`src/rtl/pwm_decoder.sv`:
```
// PWM receiver: measures high time and period of pwm_in in prescaled ticks.
// Optional 3-tap majority glitch filter when PWM_DECODER_GLITCH_FILTER_EN is defined.
module pwm_decoder #(
   parameter int TICK_DIV = 128,
   parameter int CNT_W    = 9
) (
   input  logic             CLK,
   input  logic             CPU_RESETN,
   input  logic             pwm_in,
   output logic [CNT_W-1:0] high_ticks,
   output logic [CNT_W-1:0] period_ticks,
   output logic             valid,
   output logic             stuck,
   output logic             level
);
   localparam int DIV_W = (TICK_DIV > 1) ? $clog2(TICK_DIV) : 1;
   localparam logic [DIV_W-1:0] DIV_LAST = DIV_W'(TICK_DIV - 1);
   localparam logic [CNT_W-1:0] CNT_MAX  = '1;
   localparam logic [CNT_W-1:0] CNT_ONE  = CNT_W'(1);

   typedef enum logic [1:0] {IDLE, MEASURE, STUCK} state_t;

   state_t           state_q, state_d;
   logic             sync1_q, sync2_q;
   logic [DIV_W-1:0] div_q, div_d;
   logic             samp_q, samp_d;
   logic [CNT_W-1:0] pcnt_q, pcnt_d, hcnt_q, hcnt_d;
   logic [CNT_W-1:0] high_q, high_d, per_q, per_d;
   logic             valid_q, valid_d, stuck_q, stuck_d;
   logic             tick, samp_new, rise;
   logic [CNT_W-1:0] pcnt_inc, hcnt_inc;

`ifdef PWM_DECODER_GLITCH_FILTER_EN
   logic [1:0] tap_q, tap_d;
   assign samp_new = (sync2_q & tap_q[0]) | (sync2_q & tap_q[1]) | (tap_q[0] & tap_q[1]);
   assign tap_d    = tick ? {tap_q[0], sync2_q} : tap_q;
   always_ff @(posedge CLK) begin
      if (!CPU_RESETN) tap_q <= '0;
      else             tap_q <= tap_d;
   end
`else
   assign samp_new = sync2_q;
`endif

   assign tick     = (div_q == DIV_LAST);
   assign rise     = tick & samp_new & ~samp_q;
   assign pcnt_inc = (pcnt_q == CNT_MAX) ? pcnt_q : pcnt_q + 1'b1;
   assign hcnt_inc = (hcnt_q == CNT_MAX) ? hcnt_q : hcnt_q + 1'b1;

   always_ff @(posedge CLK) begin
      if (!CPU_RESETN) begin
         state_q <= IDLE;
         sync1_q <= 1'b0;
         sync2_q <= 1'b0;
         div_q   <= '0;
         samp_q  <= 1'b0;
         pcnt_q  <= '0;
         hcnt_q  <= '0;
         high_q  <= '0;
         per_q   <= '0;
         valid_q <= 1'b0;
         stuck_q <= 1'b0;
      end else begin
         state_q <= state_d;
         sync1_q <= pwm_in;
         sync2_q <= sync1_q;
         div_q   <= div_d;
         samp_q  <= samp_d;
         pcnt_q  <= pcnt_d;
         hcnt_q  <= hcnt_d;
         high_q  <= high_d;
         per_q   <= per_d;
         valid_q <= valid_d;
         stuck_q <= stuck_d;
      end
   end

   always_comb begin
      state_d = state_q;
      div_d   = tick ? '0 : div_q + 1'b1;
      samp_d  = tick ? samp_new : samp_q;
      pcnt_d  = pcnt_q;
      hcnt_d  = hcnt_q;
      high_d  = high_q;
      per_d   = per_q;
      valid_d = 1'b0;
      stuck_d = stuck_q;
      if (tick) begin
         unique case (state_q)
            IDLE, STUCK: begin
               if (rise) begin
                  pcnt_d  = CNT_ONE;
                  hcnt_d  = CNT_ONE;
                  state_d = MEASURE;
               end
            end
            MEASURE: begin
               if (rise) begin
                  high_d  = hcnt_q;
                  per_d   = pcnt_q;
                  valid_d = 1'b1;
                  stuck_d = 1'b0;
                  pcnt_d  = CNT_ONE;
                  hcnt_d  = CNT_ONE;
               end else begin
                  pcnt_d = pcnt_inc;
                  if (samp_new) hcnt_d = hcnt_inc;
                  // Period can no longer be published: report zeros once and flag stuck
                  if (pcnt_inc == CNT_MAX) begin
                     high_d  = '0;
                     per_d   = '0;
                     valid_d = 1'b1;
                     stuck_d = 1'b1;
                     state_d = STUCK;
                  end
               end
            end
            default: state_d = IDLE;
         endcase
      end
   end

   assign high_ticks   = high_q;
   assign period_ticks = per_q;
   assign valid        = valid_q;
   assign stuck        = stuck_q;
   assign level        = samp_q;
endmodule

```
`config.mk`:
```
export PLATFORM = ihp-sg13g2
export DESIGN_NAME = pwm_decoder
export DESIGN_NICKNAME = d
export VERILOG_FILES = /design/src/rtl/pwm_decoder.sv
export SDC_FILE = /design/constraint.sdc
export NUM_CORES = 1
export LEC_CHECK = 0
export BUFFER_PORTS_ARGS = -buffer_cell sg13g2_buf_2
export CAP_MARGIN = 0
export CORE_MARGIN = 35
export CORE_UTILIZATION = 58
export DETAILED_ROUTE_END_ITERATION = 6
export PLACE_DENSITY = 0.81
export SLEW_MARGIN = 15
export SYNTH_ARGS = -nofsm -noshare
export SYNTH_HDL_FRONTEND = slang
export SYNTH_SLANG_ARGS = --single-unit
```
`constraint.sdc`:
```
create_clock -name CLK -period 1.7 [get_ports CLK]
set_clock_uncertainty 0.05 [all_clocks]
set_input_delay 0.34 -clock CLK [delete_from_list [all_inputs] [get_ports CLK]]
set_output_delay 0.34 -clock CLK [all_outputs]
set_load 0.02 [all_outputs]
```
* After elaboration in Yosys (flattened, before gate mapping)
Index checks and enable logic that the tools add are counted.
Word-level totals: word-level logic and storage cells 58, output and inout bits 21, bits in registers 50
Operators by class: equal/unequal tests 11, $add $sub $neg 3, reduce and logical (&&, ||, !) cells 10, bitwise logic cells 4, mux-type cells 19
Operator list (number):
- $mux 9 | 9
- $pmux 9 s2 | 2
- $eq 9x9->1 const B | 3
- $add 9x1->9 const B | 2
- $reduce_and 3->1 | 3
- $add 7x1->7 const B | 1
- $eq 7x7->1 const B | 1
- $mux 2 | 3
- $ne 2x2->1 const B | 3
- $ne 3x3->1 const B | 2
- $reduce_and 5->1 | 1
- $mux 1 | 4
- $pmux 2 s2 | 1
- $reduce_and 4->1 | 1
- $reduce_bool 2->1 | 2
- $reduce_or 2->1 | 2
- $and 1x1->1 | 2
- $eq 2x1->1 const B | 1
- $eq 2x2->1 const B | 1
- $logic_not 2->1 | 1
- $not 1->1 | 2

* Longest topological paths before layout
depth after elaboration 6, depth in mapped cells 7, mapped depth without buffers 5

* Worst setup path before layout
OpenSTA, ideal clock, no wires.
kind register -> register, from register samp_q, in the netlist level, to register pcnt_q[6], library setup time 0.138 ns, period minus slack after synthesis 1.323 ns, path slack 0.377 ns, path buffers 1, arrival 1.135 ns, cell stages (with the launch flop) 7, cell sequence dfrbpq_1 > nand2b_1 > o21ai_1 > and4_1 > buf_1 > nand2_1 > a221oi_1
On the way: cells in the longest elaborated chain, start to end 4, elaborated cells between the ends (all ways) 6
RTL lines:
- start, declared | RTL line 26 | logic samp_q, samp_d;
- start signal, assigned | RTL line 68 | samp_q <= samp_d;
- $not 1->1 (*) | RTL line 46 | assign rise = tick & samp_new & ~samp_q;
- $and 1x1->1 (*) | RTL line 46
- $mux 9 / $ne 2x2->1 (equally long branches)
- $pmux 9 s2 / $reduce_and 3->1 (equally long branches)
- end signal, assigned | RTL line 69 | pcnt_q <= pcnt_d;
- end, declared | RTL line 27 | logic [CNT_W-1:0] pcnt_q, pcnt_d, hcnt_q, hcnt_d;
Every way passes the cells marked *; elsewhere a longest branch is shown, timed or not. A chain may end at the register's enable or synchronous reset.

* Worst setup path after layout
from register div_q[4], to register hcnt_q[7]
On the way: cells in the longest elaborated chain, start to end 5, elaborated cells between the ends (all ways) 9
RTL lines:
- start, declared | RTL line 25 | logic [DIV_W-1:0] div_q, div_d;
- start signal, assigned | RTL line 67 | div_q <= div_d;
- $eq 7x7->1 (*) | RTL line 45 | assign tick = (div_q == DIV_LAST);
- $and 1x1->1 (2 in a row) | RTL line 46
- $ne 3x3->1 (no source line), or another cell as far along
- $reduce_and 5->1 (no source line) / $pmux 9 s2 (equally long branches)
- end signal, assigned | RTL line 70 | hcnt_q <= hcnt_d;
- end, declared | RTL line 27
Marked as above.

==> impl_metrics.json <==
{
  "crit_chain": "nand3_1 > nor4_2 > nand4_1 > buf_1 > or3_1 > a21oi_1",
  "ys.flop_type": "dfrbpq_1",
  "yosys-top-cells-count": "50 x dfrbpq_1, 26 x inv_1, 20 x a22oi_1",
  "post-dp-hpwl_um": 5420,
  "crit_buf_inv": 1,
  "drive_gt1_frac": 0.111,
  "tightest_slew_ns": 0.282,
  "multi_input_area_sq_mm": 0.00157,
  "drv_fanout": 0,
  "htree_levels": 3,
  "critical_path.endpoint_type": "flip-flop",
  "routedWlPerCell_um": 20.9,
  "initial_core_util": 0.600,
  "ys_ff_latch": 50,
  "dr.pass1.iters": 4,
  "use_metal3": 0.0605,
  "routabilityCongestion": 0.480,
  "r2r_cells": 6,
  "status": "completed",
  "setup_viol": 0,
  "root_buffer": "buf_4",
  "slowest_delay_ns": 0.27,
  "cp_max_fo": 7,
  "period_needed_ns": 1.47,
  "final_util": 0.698,
  "grt_pass1_wl_um": 10900,
  "r2r-start": "div_q[4]",
  "nWellTaps": 0,
  "antenna_found_initial": 0,
  "grt_util_metal4": 0,
  "hold_viol": 0,
  "finalMaxSlewViolations": 0,
  "instances_no_fill": 334,
  "postCtsHoldBufs": 0,
  "synth_cell_types": 33,
  "dp_cells": 319,
  "post-route-period-util": 0.866,
  "post-route-drc-count": 0,
  "globalRoute.busiestLayer": "Metal2",
  "yosys_warnings": 1,
  "rrSetupSlack_ns": 0.23,
  "die_area_sq_mm": 0.0243,
  "metal2_usage": 0.101,
  "drtIter0Drc": 86,
  "cts.reportedPaths.clkPinSlew_ns": 0.05,
  "dieWidth_um": 156,
  "grt_overflow": 0,
  "hp-start": "sync1_q",
  "whs_path_depth": 1,
  "rows": 22,
  "cp.arrival_ns": 1.51,
  "yosysSeqAreaShare": 0.571,
  "cp-start-kind": "flip-flop",
  "core_sq_mm": 0.00715,
  "area_growth_pct": 16.3,
  "grt_usage": 0.0393,
  "clk_latency_ns": 0.23,
  "cp_top_family": "simple AND/OR/NAND/NOR gates",
  "drtAntennaViolNets": 0,
  "die_h_um": 156,
  "fmax_mhz": 679,
  "antennaDiodeCount": 0,
  "cts_resized": 0,
  "cp.required_ns": 1.74,
  "cts_tree": "built",
  "cp_slowest_cell": "nand3_1",
  "synth_cells": 242,
  "final.fill_count": 348,
  "rsz0062_at_grt": "false",
  "layout.area.seq_sq_mm": 0.00245,
  "clockBufferDepth": 2,
  "timing.setup.tns_ns": 0,
  "port_buffers": 23,
  "grt_start_max_net_pins": 9,
  "syn_avg_cell_area_sq_um": 17.7,
  "drt_wl_total_um": 6990,
  "first_global_vias": 1866,
  "fin_nets": 333,
  "ir_drop_mv": 4.32,
  "synth_most_common_cell": "dfrbpq_1",
  "reg2reg_to": "hcnt_q[7]",
  "p_leak_nw": 151,
  "cts-buffers-inserted": 9,
  "vias_per_cell": 5.65,
  "syn_area_sq_mm": 0.00429,
  "ios": 24,
  "synth_largest_area_cell": "dfrbpq_1",
  "cap_violations": 0,
  "power_density_mw_per_mm2": 419,
  "min_to": "samp_new",
  "clock_sinks": 50,
  "dr_total_vias": 1887,
  "ys_top_cells_by_area": "dfrbpq_1 57%, a22oi_1 5.1%, a21oi_1 3.8%, inv_1 3.3%, nor2_1 2.5%",
  "cts_setup_buffers": 0,
  "slew_headroom": 0.887,
  "synth_top_area_frac": 0.571,
  "hp-class": "flip-flop to flip-flop",
  "path_class": "flip-flop to flip-flop"
}
worst register-to-register path: cells and delay by family (launching register included):
kind	cells	stage delay [ns]
and+or+nand+nor	4	0.81
buffers and inverters	1	0.16
DFF	1	0.23
AOI/OAI and AO/OA	1	0.08
layout by cell type (no fill, tap or decap), drive strengths merged:
cell type  instances
a21oi             19
nor3               9
or4                1
or3                3
buf               45
tiehi             50
nor4               4
a221oi             1
or2                1
xor2               4
nand4              9
nand3             11
dfrbpq            50
o21ai             12
nor2              16
nor2b              9
a22oi             20
and4               6
inv               32
nand2b             4
mux2               1
xnor2              3
nand2             14
and2               8
and3               2
metal layers:
layer	vias to the layer above	share of wire	wire [um]
Metal2	820	0.54	3750
Metal4	2	0.030	208
Metal3	41	0.43	3010
Metal5	-	0.0020	14
Metal1	1024	-	-
where the power goes:
group	internal (mW)	switching [mW]	total, mW
logic	0.00893	0.0299	0.0389
clock network	0.206	0.248	0.454
registers	1.59	0.00555	1.60
total	1.81	0.284	2.09
worst max path at each step:
stage	cells after the start	slack, ns	start	to
global route	6	0.13	div_q[4]	hcnt_q[7]
floorplan	6	0.38	level	pcnt_q[6]
detailed placement	6	0.25	div_q[4]	hcnt_q[7]
global placement	6	0.30	div_q[4]	hcnt_q[5]
finish	6	0.23	div_q[4]	hcnt_q[7]
CTS	6	0.23	div_q[4]	hcnt_q[7]
per-stage QoR:
stage | power, mW | hold WS [ns] | worst slack, ns | instance area [sq um]
floorplan | 1.65 | 0.199 | 0.377 | 4640
global placement | 1.66 | 0.209 | 0.298 | 4820
detailed placement | 1.66 | 0.208 | 0.253 | 4820
CTS | 2.11 | 0.208 | 0.227 | 4990
global route | 2.15 | 0.195 | 0.127 | 4990
finish | 2.09 | 0.219 | 0.228 | 4990
registers in the layout, summed over array words and instances (netlist names):
signal	cells
hcnt_q	9
valid	1
period_ticks	9
samp_new	1
state_q	2
div_q	7
high_ticks	9
stuck	1
pcnt_q	9
level	1
sync1_q	1
cell type report:
type / instances / share of cell area
Clock buffer: 9 / 0.0262
Clock inverter: 6 / 0.00655
Inverter: 26 / 0.0284
Multi-Input combinational cell: 157 / 0.314
Sequential cell: 50 / 0.491
Tie cell: 50 / 0.0728
Timing Repair Buffer: 36 / 0.0611
kinds of logic (layout without fill, tap and decap cells):
logic type	after synthesis	in the layout	share of synthesized area
multiplexers	1	1	0.00423
flip-flops	50	50	0.571
other	1	50	0.00169
AO/OA/AOI/OAI	52	52	0.121
buffers and inverters	34	77	0.0618
AND/OR/NAND/NOR	97	97	0.216
XOR/XNOR	7	7	0.0237
(Power assumes the default switching activity.)
